### src/rtl/fht_pkg.sv
// Shared types and constants for the FHT frame scheduler and its sub-blocks.
// Latency: none (declarations only).
// Backpressure: none (declarations only).
package fht_pkg;

   // Defaults track fht_defines so the scheduler and core agree on geometry.
   localparam int FHT_A_BIT = 8;
   localparam int FHT_D_BIT = 16;

   // Core must drop its ready within this many cycles of the start pulse
   // (counted from the KICK cycle); otherwise the frame is abandoned.
   localparam int C_TMO_CYC = 4;

   typedef enum logic [2:0] {
      S_IDLE,
      S_LOAD,
      S_KICK,
      S_WAIT_LO,
      S_WAIT_HI,
      S_UNLOAD
   } sched_state_t;

endpackage

### src/rtl/fht_skid_fifo.sv
// Two-entry FIFO that absorbs the one-cycle bank read latency on unload.
// Latency: a push is visible on o_rd_vld/o_rd_dat the following cycle.
// Backpressure: head held stable while i_rd_rdy is low; o_cnt lets the writer throttle.
// Ports: i_clk/i_rst_n clock and async active-low reset; i_wr_vld/i_wr_dat push;
//        o_rd_vld/o_rd_dat/i_rd_rdy pop handshake; o_cnt current occupancy.
module fht_skid_fifo #(
   parameter int W = 17
) (
   input  logic         i_clk,
   input  logic         i_rst_n,
   input  logic         i_wr_vld,
   input  logic [W-1:0] i_wr_dat,
   output logic         o_rd_vld,
   output logic [W-1:0] o_rd_dat,
   input  logic         i_rd_rdy,
   output logic [1:0]   o_cnt
);

   logic [W-1:0] r_mem [2];
   logic         r_wp;
   logic         r_rp;
   logic [1:0]   r_cnt;
   logic         w_push;
   logic         w_pop;

   assign o_rd_vld = (r_cnt != 2'd0);
   assign o_rd_dat = r_mem[r_rp];
   assign o_cnt    = r_cnt;
   assign w_pop    = o_rd_vld & i_rd_rdy;
   // A full FIFO still accepts a push when the head leaves in the same cycle.
   assign w_push   = i_wr_vld & ((r_cnt != 2'd2) | w_pop);

   always_ff @(posedge i_clk or negedge i_rst_n) begin
      if (!i_rst_n) begin
         r_mem[0] <= '0;
         r_mem[1] <= '0;
         r_wp     <= 1'b0;
         r_rp     <= 1'b0;
         r_cnt    <= 2'd0;
      end else begin
         if (w_push) begin
            r_mem[r_wp] <= i_wr_dat;
            r_wp        <= ~r_wp;
         end
         if (w_pop) begin
            r_rp <= ~r_rp;
         end
         r_cnt <= r_cnt + {1'b0, w_push} - {1'b0, w_pop};
      end
   end

endmodule

### src/rtl/fht_frame_sched.sv
// Frame scheduler: loads N samples into 4 banks, kicks the FHT core, unloads results.
// Latency: core start the cycle after the last write; first result 2 cycles after banks return.
// Backpressure: input stalled outside IDLE/LOAD; unload reads throttled by a 2-entry output FIFO.
// Ports: iCLK/iRESET clock and async active-low reset; iIN_* / oIN_READY sample input;
//        oOUT_* / iOUT_READY result stream; oCORE_START/iCORE_RDY core handshake;
//        oBANK_OWN bank mux select; oIO_* / iIO_RDATA bank port; oBUSY/oFRAME_DONE/oERR status.
module fht_frame_sched
   import fht_pkg::*;
#(
   parameter int A_BIT = FHT_A_BIT,
   parameter int D_BIT = FHT_D_BIT
) (
   input  logic             iCLK,
   input  logic             iRESET,
   input  logic             iIN_VALID,
   input  logic [D_BIT-1:0] iIN_DATA,
   output logic             oIN_READY,
   output logic             oOUT_VALID,
   output logic [D_BIT-1:0] oOUT_DATA,
   output logic             oOUT_LAST,
   input  logic             iOUT_READY,
   output logic             oCORE_START,
   input  logic             iCORE_RDY,
   output logic             oBANK_OWN,
   output logic [1:0]       oIO_BANK,
   output logic [A_BIT-1:0] oIO_ADDR,
   output logic             oIO_WE,
   output logic [D_BIT-1:0] oIO_WDATA,
   input  logic [D_BIT-1:0] iIO_RDATA,
   output logic             oBUSY,
   output logic             oFRAME_DONE,
   output logic             oERR
);

   localparam int               K_BIT      = A_BIT + 2;
   localparam logic [K_BIT-1:0] K_LAST     = '1;
   localparam logic [2:0]       C_TMO_LAST = 3'(C_TMO_CYC - 1);

   sched_state_t     r_state;
   logic [K_BIT-1:0] r_k;
   logic [2:0]       r_tmo;
   logic             r_in_rdy;
   logic             r_bank_own;
   logic             r_start;
   logic             r_err;
   logic             r_done;
   logic             r_rd_pend;
   logic             r_rd_pend_last;
   logic             r_rd_all;

   logic             w_we;
   logic             w_issue;
   logic             w_pop;
   logic [2:0]       w_next_occ;
   logic             w_fifo_vld;
   logic [D_BIT:0]   w_fifo_dat;
   logic [1:0]       w_fifo_cnt;

   assign w_we       = iIN_VALID & r_in_rdy & ~r_bank_own;
   assign w_pop      = w_fifo_vld & iOUT_READY;
   // Occupancy next cycle: the in-flight read lands, the head may leave.
   assign w_next_occ = {1'b0, w_fifo_cnt} + {2'b0, r_rd_pend} - {2'b0, w_pop};
   // Issue only if the word it returns next-next cycle is guaranteed a slot.
   assign w_issue    = (r_state == S_UNLOAD) & ~r_rd_all & (w_next_occ < 3'd2);

   assign oIN_READY   = r_in_rdy;
   assign oCORE_START = r_start;
   assign oBANK_OWN   = r_bank_own;
   assign oBUSY       = (r_state != S_IDLE);
   assign oFRAME_DONE = r_done;
   assign oERR        = r_err;
   assign oIO_WE      = w_we;
   assign oIO_WDATA   = w_we ? iIN_DATA : '0;
   // Natural order for load and unload: low two bits pick the bank.
   assign oIO_BANK    = r_k[1:0];
   assign oIO_ADDR    = r_k[K_BIT-1:2];
   assign oOUT_VALID  = w_fifo_vld;
   assign oOUT_DATA   = w_fifo_dat[D_BIT-1:0];
   assign oOUT_LAST   = w_fifo_dat[D_BIT];

   always_ff @(posedge iCLK or negedge iRESET) begin
      if (!iRESET) begin
         r_state        <= S_IDLE;
         r_k            <= '0;
         r_tmo          <= 3'd0;
         r_in_rdy       <= 1'b0;
         r_bank_own     <= 1'b0;
         r_start        <= 1'b0;
         r_err          <= 1'b0;
         r_done         <= 1'b0;
         r_rd_pend      <= 1'b0;
         r_rd_pend_last <= 1'b0;
         r_rd_all       <= 1'b0;
      end else begin
         r_start        <= 1'b0;
         r_done         <= 1'b0;
         r_rd_pend      <= w_issue;
         r_rd_pend_last <= w_issue & (r_k == K_LAST);
         case (r_state)
            S_IDLE: begin
               r_in_rdy <= 1'b1;
               if (w_we) begin
                  r_k     <= r_k + 1'b1;
                  r_state <= S_LOAD;
               end
            end
            S_LOAD: begin
               if (w_we) begin
                  // k wraps to zero on the last point, ready for unload.
                  r_k <= r_k + 1'b1;
                  if (r_k == K_LAST) begin
                     r_state    <= S_KICK;
                     r_in_rdy   <= 1'b0;
                     r_bank_own <= 1'b1;
                     r_start    <= 1'b1;
                     r_err      <= 1'b0;
                  end
               end
            end
            S_KICK: begin
               r_tmo   <= 3'd1;
               r_state <= S_WAIT_LO;
            end
            S_WAIT_LO: begin
               if (!iCORE_RDY) begin
                  r_state <= S_WAIT_HI;
               end else if (r_tmo == C_TMO_LAST) begin
                  // Core never acknowledged: flag it and hand the banks back.
                  r_err      <= 1'b1;
                  r_bank_own <= 1'b0;
                  r_in_rdy   <= 1'b1;
                  r_k        <= '0;
                  r_state    <= S_IDLE;
               end else begin
                  r_tmo <= r_tmo + 3'd1;
               end
            end
            S_WAIT_HI: begin
               if (iCORE_RDY) begin
                  r_bank_own <= 1'b0;
                  r_rd_all   <= 1'b0;
                  r_state    <= S_UNLOAD;
               end
            end
            S_UNLOAD: begin
               if (w_issue) begin
                  r_k <= r_k + 1'b1;
                  if (r_k == K_LAST) begin
                     r_rd_all <= 1'b1;
                  end
               end
               if (w_pop && w_fifo_dat[D_BIT]) begin
                  r_done   <= 1'b1;
                  r_in_rdy <= 1'b1;
                  r_k      <= '0;
                  r_state  <= S_IDLE;
               end
            end
            default: r_state <= S_IDLE;
         endcase
      end
   end

   fht_skid_fifo #(
      .W (D_BIT + 1)
   ) u_out_fifo (
      .i_clk    (iCLK),
      .i_rst_n  (iRESET),
      .i_wr_vld (r_rd_pend),
      .i_wr_dat ({r_rd_pend_last, iIO_RDATA}),
      .o_rd_vld (w_fifo_vld),
      .o_rd_dat (w_fifo_dat),
      .i_rd_rdy (iOUT_READY),
      .o_cnt    (w_fifo_cnt)
   );

endmodule
### config.mk
export PLATFORM = ihp-sg13g2
export DESIGN_NAME = fht_frame_sched
export DESIGN_NICKNAME = d
export VERILOG_FILES = /design/src/rtl/fht_pkg.sv /design/src/rtl/fht_skid_fifo.sv /design/src/rtl/fht_frame_sched.sv
export SDC_FILE = /design/constraint.sdc
export NUM_CORES = 1
export LEC_CHECK = 0
export BUFFER_PORTS_ARGS = -buffer_cell sg13g2_buf_2
export CORE_MARGIN = 22
export CORE_UTILIZATION = 49
export CTS_CLUSTER_SIZE = 6
export DETAILED_ROUTE_END_ITERATION = 12
export HOLD_SLACK_MARGIN = 0.05
export PLACE_DENSITY = 0.82
export SYNTH_ARGS = -nofsm -noshare
export SYNTH_HDL_FRONTEND = slang
export SYNTH_SLANG_ARGS = --single-unit
### constraint.sdc
create_clock -name iCLK -period 1.3 [get_ports iCLK]
set_clock_uncertainty 0.15 [all_clocks]
set_input_delay 0.13 -clock iCLK [delete_from_list [all_inputs] [get_ports iCLK]]
set_output_delay 0.13 -clock iCLK [all_outputs]
set_load 0.02 [all_outputs]
### ihp-sg13g2_excerpts/config.mk
# Some lines of ihp-sg13g2/config.mk
# The design's config.mk overrides what is set with ?=.
export DONT_USE_CELLS += \
sg13g2_lgcp_1 \
sg13g2_sighold \
sg13g2_slgcp_1 \
sg13g2_dfrbp_2
export MIN_ROUTING_LAYER    ?= Metal2
export MAX_ROUTING_LAYER    ?= Metal5
### ihp-sg13g2_excerpts/tech.lef
# Some lines of ihp-sg13g2/lef/sg13g2_tech.lef
LAYER Metal2
  TYPE ROUTING ;
  DIRECTION VERTICAL ;
  PITCH 0.48 ;
  WIDTH 0.20 ;
END Metal2
LAYER Metal3
  TYPE ROUTING ;
  DIRECTION HORIZONTAL ;
  PITCH 0.42 ;
  WIDTH 0.20 ;
END Metal3
LAYER Metal4
  TYPE ROUTING ;
  DIRECTION VERTICAL ;
  PITCH 0.48 ;
  WIDTH 0.20 ;
END Metal4
LAYER Metal5
  TYPE ROUTING ;
  DIRECTION HORIZONTAL ;
  PITCH 0.42 ;
  WIDTH 0.20 ;
END Metal5
# Some lines of ihp-sg13g2/lef/sg13g2_stdcell.lef
SITE CoreSite
  CLASS CORE ;
  SIZE 0.48 BY 3.78 ;
END CoreSite
### ihp-sg13g2_excerpts/setRC.tcl
# Some lines of ihp-sg13g2/setRC.tcl
# kohm/um and pF/um, for estimates until the routed wires are extracted.
set_layer_rc -layer Metal2 -resistance 2.53519E-03 -capacitance 1.69121E-04
set_layer_rc -layer Metal3 -resistance 1.54329E-03 -capacitance 1.82832E-04
set_layer_rc -layer Metal4 -resistance 6.31424E-04 -capacitance 1.66454E-04
set_layer_rc -layer Metal5 -resistance 6.84051E-04 -capacitance 8.57431E-05
set_wire_rc -signal -resistance 2.07259E-03 -capacitance 1.73072E-04
set_wire_rc -clock -resistance 2.48603E-03 -capacitance 1.44812E-04
### ihp-sg13g2_excerpts/cells.lib
/* An excerpt, not the whole library; the values are those that the flow read. Cells: for some kinds
   of gate, the type with the most instances after synthesis of the first run. Some cells of the
   worst setup path after layout of the first run are included. Delay tables are given for some arcs
   of that path. The other tables are samples, cut to their first index points. Other cells,
   attributes and tables are omitted. */
/* ihp-sg13g2/lib/sg13g2_stdcell_typ_1p20V_25C.lib */
library (sg13g2_stdcell_typ_1p20V_25C) {
  delay_model : table_lookup;
  capacitive_load_unit (1,pf);
  leakage_power_unit : "1pW";
  time_unit : "1ns";
  voltage_unit : "1V";
  input_threshold_pct_fall : 50;
  input_threshold_pct_rise : 50;
  nom_temperature : 25;
  nom_voltage : 1.2;
  output_threshold_pct_fall : 50;
  output_threshold_pct_rise : 50;
  slew_lower_threshold_pct_fall : 20;
  slew_lower_threshold_pct_rise : 20;
  slew_upper_threshold_pct_fall : 80;
  slew_upper_threshold_pct_rise : 80;
  operating_conditions (sg13g2_stdcell_typ_1p20V_25C) {
    process : 1;
    temperature : 25;
    voltage : 1.2;
  }
  power_lut_template (POWER_7x7ds1) {
    variable_1 : input_transition_time;
    variable_2 : total_output_net_capacitance;
  }
  lu_table_template (TIMING_DELAY_7x7ds1) {
    variable_1 : input_net_transition;
    variable_2 : total_output_net_capacitance;
  }
  power_lut_template (passive_POWER_7x1ds1) {
    variable_1 : input_transition_time;
  }
  cell (sg13g2_and2_1) {
    area : 9.072;
    cell_leakage_power : 137.61;
    pin (X) {
      direction : "output";
      function : "(A*B)";
    }
    pin (A) {
      direction : "input";
      capacitance : 0.00254256;
    }
    pin (B) {
      direction : "input";
      capacitance : 0.00253612;
    }
  }
  cell (sg13g2_buf_2) {
    area : 9.072;
    pin (X) {
      direction : "output";
      function : "A";
      timing () {
        related_pin : "A";
        timing_sense : positive_unate;
        timing_type : combinational;
        cell_fall (TIMING_DELAY_7x7ds1) {
          index_1 ("0.0186, 0.0966, 0.174, 0.3294, 0.6408, 1.263, 2.5074");
          index_2 ("0.001, 0.0468, 0.078, 0.1296, 0.216, 0.36, 0.6");
          values ( \
            "0.0610477, 0.122568, 0.157706, 0.215185, 0.311077, 0.470558, 0.736255", \
            "0.0973287, 0.160149, 0.195372, 0.252816, 0.348678, 0.508213, 0.773823", \
            "0.121182, 0.185907, 0.221283, 0.278717, 0.374545, 0.533945, 0.799671", \
            "0.154834, 0.224317, 0.259635, 0.317004, 0.4127, 0.572011, 0.837483", \
            "0.200369, 0.278554, 0.314848, 0.371552, 0.466412, 0.625818, 0.890958", \
            "0.25536, 0.348347, 0.386094, 0.442896, 0.537948, 0.696205, 0.961124", \
            "0.323575, 0.436744, 0.478766, 0.539276, 0.635419, 0.794093, 1.05872" \
          );
        }
      }
    }
    pin (A) {
      direction : "input";
      capacitance : 0.00261926;
    }
  }
  cell (sg13g2_dfrbpq_1) {
    area : 48.9888;
    cell_leakage_power : 510.516;
    pin (Q) {
      direction : "output";
      function : "IQ";
    }
    pin (CLK) {
      direction : "input";
      capacitance : 0.00276968;
      internal_power () {
        rise_power (passive_POWER_7x1ds1) {
          index_1 ("0.0186, 0.0966, 0.174");
          values ( \
            "0.0110468, 0.0106605, 0.0106869" \
          );
        }
      }
    }
    pin (D) {
      direction : "input";
      capacitance : 0.00141962;
    }
    pin (RESET_B) {
      direction : "input";
      capacitance : 0.00508666;
    }
    ff (IQ,IQN) {
      clear : "RESET_B'";
      clocked_on : "CLK";
      next_state : "D";
    }
  }
  cell (sg13g2_mux2_1) {
    area : 18.144;
    cell_leakage_power : 246.339;
    pin (X) {
      direction : "output";
      function : "(!S*A0)+(S*A1)";
      internal_power () {
        related_pin : "S";
        rise_power (POWER_7x7ds1) {
          index_1 ("0.0186, 0.0966, 0.174");
          index_2 ("0.001, 0.0234, 0.039");
          values ( \
            "0.00907677, 0.00945737, 0.00948487", \
            "0.00898543, 0.00934673, 0.00940513", \
            "0.00895423, 0.00924473, 0.00930633" \
          );
        }
      }
    }
    pin (A0) {
      direction : "input";
      capacitance : 0.00278055;
    }
    pin (A1) {
      direction : "input";
      capacitance : 0.00288461;
    }
    pin (S) {
      direction : "input";
      capacitance : 0.00505031;
    }
  }
  cell (sg13g2_nor2_1) {
    area : 7.2576;
    cell_leakage_power : 82.9235;
    pin (Y) {
      direction : "output";
      function : "!(A+B)";
    }
    pin (A) {
      direction : "input";
      capacitance : 0.00304068;
    }
    pin (B) {
      direction : "input";
      capacitance : 0.00291906;
    }
  }
  cell (sg13g2_o21ai_1) {
    area : 9.072;
    cell_leakage_power : 126.64;
    pin (Y) {
      direction : "output";
      function : "!((A1+A2)*B1)";
    }
    pin (A1) {
      direction : "input";
      capacitance : 0.00337155;
    }
    pin (A2) {
      direction : "input";
      capacitance : 0.0033406;
    }
    pin (B1) {
      direction : "input";
      capacitance : 0.00320963;
    }
  }
  cell (sg13g2_or2_1) {
    area : 9.072;
    pin (X) {
      direction : "output";
      function : "(A+B)";
      timing () {
        related_pin : "B";
        timing_sense : positive_unate;
        timing_type : combinational;
        cell_rise (TIMING_DELAY_7x7ds1) {
          index_1 ("0.0186, 0.0966, 0.174, 0.3294, 0.6408, 1.263, 2.5074");
          index_2 ("0.001, 0.0234, 0.039, 0.0648, 0.108, 0.18, 0.3");
          values ( \
            "0.0521907, 0.117816, 0.161141, 0.232647, 0.352077, 0.551049, 0.882594", \
            "0.0863646, 0.152687, 0.196159, 0.267878, 0.387377, 0.586647, 0.917926", \
            "0.107793, 0.174958, 0.218268, 0.289655, 0.40913, 0.608383, 0.940146", \
            "0.137422, 0.208057, 0.251153, 0.322367, 0.44155, 0.640166, 0.97187", \
            "0.17784, 0.256269, 0.299015, 0.369789, 0.488455, 0.687615, 1.01918", \
            "0.228646, 0.320902, 0.363674, 0.434384, 0.553135, 0.751489, 1.08225", \
            "0.29044, 0.405485, 0.452266, 0.524548, 0.644337, 0.84397, 1.17449" \
          );
        }
      }
    }
    pin (A) {
      direction : "input";
      capacitance : 0.00246875;
    }
    pin (B) {
      direction : "input";
      capacitance : 0.00229712;
    }
  }
}
# After elaboration in Yosys (flattened, before gate mapping)
# Index checks and enable logic that the tools add are counted.
[op_classes]
n_addsub = 6
magnitude_cmp = 4
reduce_logical = 19
n_mux = 44
mul = 0
eq_ne = 21
div_mod_pow = 0
bitwise = 14
n_shift = 0
[op_table]
columns = ["cell", "count"]
rows = [
  ["17-bit two-way mux", 4],
  ["10-bit two-way mux", 5],
  ["34-bit bitwise mux", 1],
  ["10-bit one-hot mux with 3 select lines", 1],
  ["3-bit two-way mux", 9],
  ["2-bit inequality test, second input constant", 9],
  ["3-bit one-hot mux with 6 select lines", 1],
  ["6-bit AND reduction", 3],
  ["17-bit demux with 1-bit select", 1],
  ["1-bit two-way mux", 16],
  ["16-bit two-way mux", 1],
  ["10-bit by 1-bit adder with 10-bit output, second input constant", 1],
  ["10-bit equality test, second input constant", 1],
  ["5-bit AND reduction", 2],
  ["3-bit by 2-bit equality test with 1-bit output, second input constant", 3],
  ["3-bit nonzero test", 3],
  ["2-bit nonzero test", 4],
  ["1-bit AND", 7],
  ["3-bit equality test, second input constant", 2],
  ["2-bit by 1-bit inequality test with 1-bit output, second input constant", 3],
  ["3-bit one-hot mux with 2 select lines", 1],
  ["2-bit >= comparator, second input constant", 2],
  ["1-bit inverter", 4],
  ["1-bit inverter with 2-bit output", 2],
  ["20 further kinds", 22],
]
[totals]
out_inout_bits = 51
regBits = 62
ramBits = 0
rom_bits = 0
latch_bits = 0
memories = 0
elab_cells = 124
input_bits = 37

# Longest topological paths before layout
# Gate-level depths: netlist of the first run.
[logic_depth]
word_depth = 8
depth_mapped = 8
mapped_depth_nobuf = 5

# Cells and area by module
# A second synthesis of the first run with hierarchy kept.
[unflattened]
cells_unflattened = 309
area_unflattened_um2 = 5996.4
[by_module_without_submodules]
columns = ["mod", "cells_per_inst", "instances", "area_per_inst_um2", "seq_area_each_um2"]
rows = [
  ["fht_skid_fifo", 116, 1, 3182.4, 1861.6],
  ["fht_frame_sched", 193, 1, 2814.0, 1175.7],
]

# Least setup slack after synthesis of the first run
# OpenSTA, ideal clock, no wires.
[synth_path]
kind = "flip-flop to flip-flop"
from = "register u_out_fifo.r_rp"
to = "register r_k[1]"
setup_ns = 0.129
path_stages_with_launch = 9
n_path_buf = 3
required_ns = 1.021
arrival_ns = 1.058
slack_ns = -0.037
synth_period_minus_slack_ns = 1.337
path_cell_list = "dfrbpq_1 -> buf_8 -> mux2_1 -> nor2b_2 -> o21ai_1 -> buf_4 -> buf_8 -> nand4_1 -> o21ai_1"
[synth_between]
elab_chain_cells = 7
word_cells_on_any_way = 9
cone_classes = "eq/ne: 1; mux: 5; bitwise: 1; reduce/logical: 2"
[synth_lines]
columns = ["element", "line", "source"]
rows = [
  ["start: declaration", "fht_skid_fifo.sv:21", "logic r_rp;"],
  ["start signal: assignment", "fht_skid_fifo.sv:46", "r_rp <= ~r_rp;"],
  ["1-bit inverter with 2-bit output (not written as such) *", "fht_skid_fifo.sv:27", "assign o_rd_dat = r_mem[r_rp];"],
  ["17-bit two-way mux (not written as such) * (3 in a row)", "fht_skid_fifo.sv:27", ""],
  ["named net oOUT_LAST", "fht_frame_sched.sv:20", "output logic oOUT_LAST,"],
  ["1-bit logical AND *", "fht_frame_sched.sv:152", "if (w_pop && w_fifo_dat[D_BIT]) begin"],
  ["3-bit by 2-bit inequality test with 1-bit output (no line) or 10-bit two-way mux (tied branches)", "n/a", ""],
  ["5-bit AND reduction (no line) or 10-bit one-hot mux with 3 select lines (tied branches)", "n/a", ""],
  ["end signal: assignment", "fht_frame_sched.sv:103", "r_k <= r_k + 1'b1;"],
  ["end signal: assignment", "fht_frame_sched.sv:110", "r_k <= r_k + 1'b1;"],
  ["end signal: assignment", "fht_frame_sched.sv:147", "r_k <= r_k + 1'b1;"],
  ["end: declaration", "fht_frame_sched.sv:40", "logic [K_BIT-1:0] r_k;"],
]
# Mark *: on every way through the listed nets, which the timed path passes. The rest lies on a longest branch. The select of a mux whose other input is x is not followed.
# A chain may end at the register's enable or synchronous reset.

# Final worst setup path of the first run
[layout_path]
from = "register r_bank_own (netlist: oBANK_OWN)"
to = "register r_k[2]"
[layout_between]
elab_chain_cells = 4
[layout_lines]
columns = ["element", "line", "source"]
rows = [
  ["start: declaration", "fht_frame_sched.sv:43", "logic r_bank_own;"],
  ["start signal: assignment", "fht_frame_sched.sv:87", "r_bank_own <= 1'b0;"],
  ["start signal: assignment", "fht_frame_sched.sv:114", "r_bank_own <= 1'b1;"],
  ["start signal: assignment", "fht_frame_sched.sv:130", "r_bank_own <= 1'b0;"],
  ["1-bit inverter", "fht_frame_sched.sv:59", "assign w_we = iIN_VALID & r_in_rdy & ~r_bank_own;"],
  ["1-bit AND", "fht_frame_sched.sv:59", ""],
  ["2-bit by 1-bit inequality test with 1-bit output (no line)", "n/a", ""],
  ["5-bit AND reduction (no line)", "n/a", ""],
]
# Every way passes these cells.

# Use of the excerpt's cells after synthesis of the first run
[synth_cell_usage]
columns = ["cell_type", "count", "total_area_um2"]
rows = [
  ["dfrbpq_1", 62, 3037.3],
  ["mux2_1", 51, 925.3],
  ["o21ai_1", 24, 217.7],
  ["nor2_1", 20, 145.2],
  ["and2_1", 18, 163.3],
  ["buf_2", 5, 45.4],
  ["or2_1", 5, 45.4],
  ["other types (25)", 123, 1231.9],
  ["all cells", 308, 5811.5],
]

# Cell delays on the worst setup path of the routed design of the first run
# Extracted parasitics: loads include the wires, and delays are computed at the effective capacitance, not at the whole load.
[layout_launch]
kind = "flip-flop to flip-flop"
launch_clock_arrival_ns = 0.3238
[layout_path_arcs]
columns = ["cell_type", "pins", "edges", "wire_delay_in_ns", "input_transition_ns", "load_pF", "arc_delay_ns"]
rows = [
  ["dfrbpq_2", "CLK to Q", "rise to rise", 0.0000, 0.0308, 0.0071, 0.1829],
  ["nand3b_1", "A_N to Y", "rise to rise", 0.0001, 0.0297, 0.0045, 0.0698],
  ["buf_4", "A to X", "rise to rise", 0.0000, 0.0411, 0.0326, 0.1083],
  ["buf_4", "A to X", "rise to rise", 0.0006, 0.0481, 0.0352, 0.1146],
  ["or2_1", "B to X", "rise to rise", 0.0003, 0.0508, 0.0101, 0.0932],
  ["nand3_1", "B to Y", "rise to fall", 0.0001, 0.0502, 0.0189, 0.1744],
  ["buf_2", "A to X", "fall to fall", 0.0004, 0.1779, 0.0257, 0.1568],
  ["a21oi_1", "A1 to Y", "fall to rise", 0.0001, 0.0550, 0.0035, 0.0742],
  ["nand3b_1", "A_N to Y", "rise to rise", 0.0000, 0.0576, 0.0028, 0.0770],
]
[layout_capture]
arrival_ns = 1.3766
required_ns = 1.3550
slack_ns = -0.0216

==> results of run 1 <==
[layout make-up]
class                           instances  area, µm²  share of cell area, %
Clock buffer                           17      391.9                  4.778
Clock inverter                          2      10.89                 0.1327
Inverter                               19      117.9                  1.438
Multi-Input combinational cell        211       2491                  30.37
Sequential cell                        62       3054                  37.23
Timing Repair Buffer                  184       2137                  26.06
[critical path: cells and delay by family (launching register included)]
kind,cells,cell delay [ps]
AND/OR/NAND/NOR,4,410
buffers and inverters,3,380
flip-flops,1,180
AO/OA/AOI/OAI,1,70
[sequential cells by signal (all words and copies together), names as in the netlist]
signal            flops
r_k                  10
oCORE_START           1
r_rd_pend_last        1
u_out_fifo.r_wp       1
oBANK_OWN             1
oFRAME_DONE           1
r_rd_pend             1
r_state               3
u_out_fifo.r_mem     34
r_tmo                 3
u_out_fifo.r_rp       1
oIN_READY             1
oERR                  1
u_out_fifo.o_cnt      2
r_rd_all              1
[power groups by stage]
stage | Clock (µW) | Combinational, µW | Sequential [µW]
6_report | 1460 | 2910 | 3820
5_1_grt | 1560 | 3100 | 3870
4_1_cts | 1480 | 2660 | 3800
3_5_place_dp | 0 | 2470 | 3810
3_3_place_gp | 0 | 2410 | 3780
2_1_floorplan | 0 | 1670 | 3770
[cell families after synthesis]
family                    synth area share, %
and+or+nand+nor                         17.98
buffers and inverters                   5.183
DFF                                     52.26
muxes                                   15.92
xor gates and xnor gates               0.4995
AOI/OAI and AO/OA                       8.148
[synth_stat cells]
cell type	n	area [µm²]
a21o_1	3	38.10
a21oi_1	10	90.72
a221oi_1	8	116.1
a22oi_1	1	10.85
and2_1	18	163.3
and3_1	1	12.70
and4_1	1	14.52
buf_1	5	36.29
buf_2	5	45.36
buf_4	3	43.55
buf_8	3	70.76
dfrbpq_1	62	3037
inv_1	18	97.98
inv_2	1	7.258
mux2_1	51	925.3
nand2_1	9	65.32
nand2_2	1	10.89
nand2b_1	8	72.58
nand3_1	10	90.72
nand3b_1	5	63.50
nand4_1	16	174.2
nor2_1	20	145.2
nor2_2	2	21.77
nor2b_1	4	36.29
nor2b_2	1	12.70
nor3_1	6	54.43
nor4_1	2	21.77
o21ai_1	24	217.7
or2_1	5	45.36
or3_1	2	25.40
or4_1	1	14.52
xnor2_1	2	29.03
[stage by stage]
stage	instances	setup TNS (ps)	power (µW)	utilization [%]	area, µm²
floorplan	308	0	5445	-	5813
global placement	435	0	6184	59.92	6880
detailed placement	435	0	6279	59.92	6880
CTS	477	-39.51	7940	69.23	7949
global route	495	-1334	8536	71.44	8203
finish	495	-39.11	8181	71.44	8203
[timing repair]
| action | CTS | global route |
|---|---|---|
| setup buffers | 4 | 18 |
| endpoints found under the hold margin | 45 | 0 |
| endpoints found under the setup margin | 35 | 46 |
| resized for setup | 36 | 27 |
| pin swaps | 15 | 15 |
| hold buffers | 19 | 0 |
[worst max path at each step]
stage,depth (start not counted),slack [ps],from,endpoint
2_1_floorplan,8,10,u_out_fifo.r_rp$_DFFE_PN0P_,r_k[9]$_DFFE_PN0P_
3_3_place_gp,7,60,u_out_fifo.r_rp$_DFFE_PN0P_,r_k[3]$_DFFE_PN0P_
3_5_place_dp,6,10,r_tmo[1]$_DFFE_PN0P_,r_k[5]$_DFFE_PN0P_
4_1_cts,6,-10,oBANK_OWN$_DFFE_PN0P_,oIO_WDATA[0]
5_1_grt,8,-90,oBANK_OWN$_DFFE_PN0P_,r_k[3]$_DFFE_PN0P_
6_report,8,-20,oBANK_OWN$_DFFE_PN0P_,r_k[2]$_DFFE_PN0P_
[cell usage in the layout, fill, tap and decap left out, types with 10 or more instances in the layout]
cell type / count
nor2_1: 20
dlygate4sd3_1: 19
nand3_1: 10
mux2_1: 50
o21ai_1: 24
a21oi_1: 10
buf_8: 37
dfrbpq_1: 53
nand4_1: 16
buf_1: 50
inv_1: 19
buf_2: 84
and2_1: 16
[routing by layer]
layer   wire, µm  GRT usage, %  vias to the layer above
Metal3      6054         12.52                       80
Metal2      7180         19.37                     1400
Metal5         6             0                        -
Metal4       348             0                        2
Metal1         -             -                     1515
==> reports/qor.csv, run 1 <==
metric,value,unit
status,"complete, but fails checks",
failing checks,"fanout limit, setup timing",
initial antenna violation count,0,
YS warnings,1,
synthesized area,0.005812,mm²
first-pass GRT wire length,20350,µm
Synth Area per Inst,18.87,µm²
Post-route DRC,0,
pre-CTS setup slack,13.93,ps
setup ws final,-21.55,ps
terminus of the critical flop-to-flop path,r_k[2]$_DFFE_PN0P_,
Critical Path Fanout Max,7,
Worst-path clk slew,30,ps
Chip Width,152.9,µm
Crit. End Element,register,
Sink Count,62,
Initial DRT Pass Iterations,4,
ant diodes,0,
Startpoint Class,register,
Leak Pwr,0.2850,µW
GP Congestion,0.6288,
fin crit period,1322,ps
Hold Path Sink,oCORE_START$_DFF_PN0_,
Hold Crit Class,in2reg,
Tap Cells,0,
Final nets,532,
Switching Share,26.38,%
cell chain of the critical path,nand3b_1 -> buf_4 -> buf_4 -> or2_1 -> nand3_1 -> buf_2 -> a21oi_1 -> nand3b_1,
Clock power frac,17.8,%
Worst-Margin Slew,248.7,ps
max-fanout violation count,1,
"flops & latches, synth",62,
filler instances,487,
# IOs,88,
Worst EP arrival,1380,ps
sw power,2158,µW
PD cells,997.3,mW/mm²
Initial Util,50.62,%
min-delay src,iIN_VALID,
Gate Count Post-Synth,308,
pin count of the biggest net entering global routing,17,
# setup viols final,2,
largest stage delay on the critical path,180,ps
Internal,6023,µW
CTS tree,built,
WL/cell,27.45,µm
Reg2Reg Depth,8,
fmax,0.7567,GHz
via count,2997,
vias in the first global route,2972,
# rows,28,
Post-Syn Nets,345,
Netlist cell types,32,
DR iter-0 viols,169,
crit path kind,reg2reg,
Final Hold Fails,0,
max-cap viol count,0,
detailed placer's ending HPWL,9721,µm
WP data required,1360,ps
die area,0.02338,mm²
share of cells above drive strength 1,30.91,%
post-route clock period utilization,101.7,%
drt via density,6.055,
Tot GR Track Use,7.774,%
WHS Path Cells,5,
Inserted Clock Buffers,17,
total grt overflow,0,
"Slew Viols, Final",0,
CTS H-tree lvls,4,
area grow syn2layout,41.15,%
Die Ht,152.9,µm
RSZ-0062 raised after global routing,yes,
post-synthesis sequential area ratio,52.26,%
worst reg2reg startpoint,oBANK_OWN$_DFFE_PN0P_,
peak supply drop,11.55,mV
core region area,0.01148,mm²
PortBufs,87,
Final ANT Viol Nets,0,
Fin Hold WS,60.41,ps
Worst-Skew Late Latency,330,ps
critical path's slowest cell,dfrbpq_2,
Seq pwr share,46.7,%
clock root buffer,buf_4,
final WL,13590,µm
r2r setup slk,-20,ps
Slew HR,90.08,%
combinational power share,35.5,%
worst-case clock buffer depth,2,
Power figures use the tool's default switching activity.
==> run 2, diff against run 1 <==
- RECOVER_POWER: unset -> 50
==> run 2 against run 1 <==
Against the previous run: the flow still finishes with violations (fanout limit, setup timing); critical path depth is the same; total power barely moved; clock power hardly changed; utilization decreased by 0.079 points; via count grew 0.13%; largest power group unchanged.
==> reports/qor.csv, run 2 (same netlist as run 1, synthesis figures left out) <==
metric,value,unit,change
fin crit period,1323,ps,+1.869 ps
Final Util,71.37,%,-0.079 points
failing checks,"fanout limit, setup timing",,
"commonest non-fill, non-tap cell in the layout",buf_2,,
WL/cell,27.41,µm,-0.15%
detailed placer's ending HPWL,9721,µm,unchanged
total grt overflow,0,,unchanged
Tot GR Track Use,7.774,%,unchanged
"Slew Viols, Final",0,,unchanged
peak supply drop,11.54,mV,about the same
first-pass GRT wire length,20350,µm,unchanged
Startpoint Class,register,,
WP data required,1360,ps,about the same
fmax,0.7556,GHz,-0.14%
# rows,28,,unchanged
Hold Path Sink,oCORE_START$_DFF_PN0_,,
post-route clock period utilization,101.8,%,+0.14 points
Chip Width,152.9,µm,unchanged
Tap Cells,0,,unchanged
terminus of the critical flop-to-flop path,r_k[2]$_DFFE_PN0P_,,
Post-Place Cell Area,0.006880,mm²,unchanged
worst reg2reg startpoint,oBANK_OWN$_DFFE_PN0P_,,
Worst EP arrival,1380,ps,about the same
# setup viols final,2,,unchanged
most frequent cells in the layout,"buf_2 (79), buf_1 (55), dfrbpq_1 (53)",,
worst-case clock buffer depth,2,,unchanged
Reg2Reg Depth,8,,unchanged
Final nets,532,,unchanged
Final ANT Viol Nets,0,,unchanged
Final Hold Fails,0,,unchanged
r2r setup slk,-20,ps,about the same
max-fanout violation count,1,,unchanged
Worst-path clk slew,30,ps,about the same
Inserted Clock Buffers,17,,unchanged
largest register by flop count,u_out_fifo.r_mem,,
core region area,0.01148,mm²,unchanged
crit path kind,reg2reg,,
min-delay src,iIN_VALID,,
Die Ht,152.9,µm,unchanged
max FFs per register,34,,unchanged
initial antenna violation count,0,,unchanged
CTS H-tree lvls,4,,unchanged
Worst-Margin Slew,251.4,ps,+2.679 ps
Leak Pwr,0.2854,µW,+0.14%
setup ws final,-23.42,ps,-1.868 ps
area grow syn2layout,40.99,%,
GP Congestion,0.6288,,unchanged
status,"complete, but fails checks",,
setup_tns,-43.26,ps,-4.143 ps
Worst-Skew Late Latency,330,ps,about the same
Initial DRT Pass Iterations,4,,unchanged
vias in the first global route,2972,,unchanged
final WL,13570,µm,-0.15%
Hold Crit Class,in2reg,,
Post-route DRC,0,,unchanged
Critical Path Fanout Max,7,,unchanged
# IOs,88,,unchanged
via count,3001,,+0.13%
Sink Count,62,,unchanged
share of cells above drive strength 1,29.90,%,-1.0 points
Initial Util,50.62,%,unchanged
Crit. End Element,register,,
DR iter-0 viols,167,,-1.2%
CTS tree,built,,
drt via density,6.063,,+0.13%
Slew HR,89.97,%,-0.11 points
PortBufs,87,,unchanged
pin count of the biggest net entering global routing,17,,unchanged
die area,0.02338,mm²,unchanged
RSZ-0062 raised after global routing,yes,,
biggest regs,"u_out_fifo.r_mem x34, r_k x10",,
clock root buffer,buf_4,,
PD cells,997.9,mW/mm²,about the same
WHS Path Cells,5,,unchanged
fin area,0.008194,mm²,-0.11%
max-cap viol count,0,,unchanged
ant diodes,0,,unchanged
[run 2: metrics by stage]
step           hold WS, ps  worst slack [ps]  total power (µW)  instances
2_1_floorplan        77.01             14.90              5445        308
3_3_place_gp         125.9             55.53              6184        435
3_5_place_dp         130.8             13.93              6279        435
4_1_cts              69.67            -13.32              7940        477
5_1_grt              71.58            -85.41              8535        495
6_report             59.07            -23.42              8177        495
[run 2: power by group]
part	switching [µW]	total (µW)	internal (µW)
clock	527	1460	929
sequential	297	3810	3520
combinational	1330	2910	1580
total	2150	8180	6020
[run 2: layout make-up]
class | instances | area (µm²)
flip-flops and latches | 62 | 3054
clock inverters | 2 | 10.89
inverters | 19 | 117.9
multi-input cells | 211 | 2491
fillers | 487 | 3288
repair buffers | 184 | 2128
clock buffers | 17 | 391.9
[run 2: worst max path at each step]
| stage | from | to |
|---|---|---|
| global route | oBANK_OWN$_DFFE_PN0P_ | r_k[3]$_DFFE_PN0P_ |
| global placement | u_out_fifo.r_rp$_DFFE_PN0P_ | r_k[3]$_DFFE_PN0P_ |
| detailed placement | r_tmo[1]$_DFFE_PN0P_ | r_k[5]$_DFFE_PN0P_ |
| CTS | oBANK_OWN$_DFFE_PN0P_ | oIO_WDATA[0] |
| floorplan | u_out_fifo.r_rp$_DFFE_PN0P_ | r_k[9]$_DFFE_PN0P_ |
| finish | oBANK_OWN$_DFFE_PN0P_ | r_k[2]$_DFFE_PN0P_ |
[run 2: worst max-delay path, cell delays in order, from the launching register on]
cell	delay (ps)
dfrbpq_2	180
nand3b_1	70
buf_4	110
buf_4	110
or2_1	90
nand3_1	180
buf_2	160
a21oi_1	70
nand3b_1	80
[run 2: layer usage]
layer / routed length [µm] / GRT usage [%] / share of wire [%]
Metal2: 7021 / 19.37 / 52
Metal3: 6047 / 12.52 / 45
Metal4: 480 / 0 / 3.5
Metal5: 19 / 0 / 0.14
[run 2: timing repair]
action,CTS,global route
setup endpoints to repair,35,46
endpoints found under the hold margin,45,0
resized for setup,36,27
pin swaps,15,15
setup buffers,4,18
hold buffers,19,0
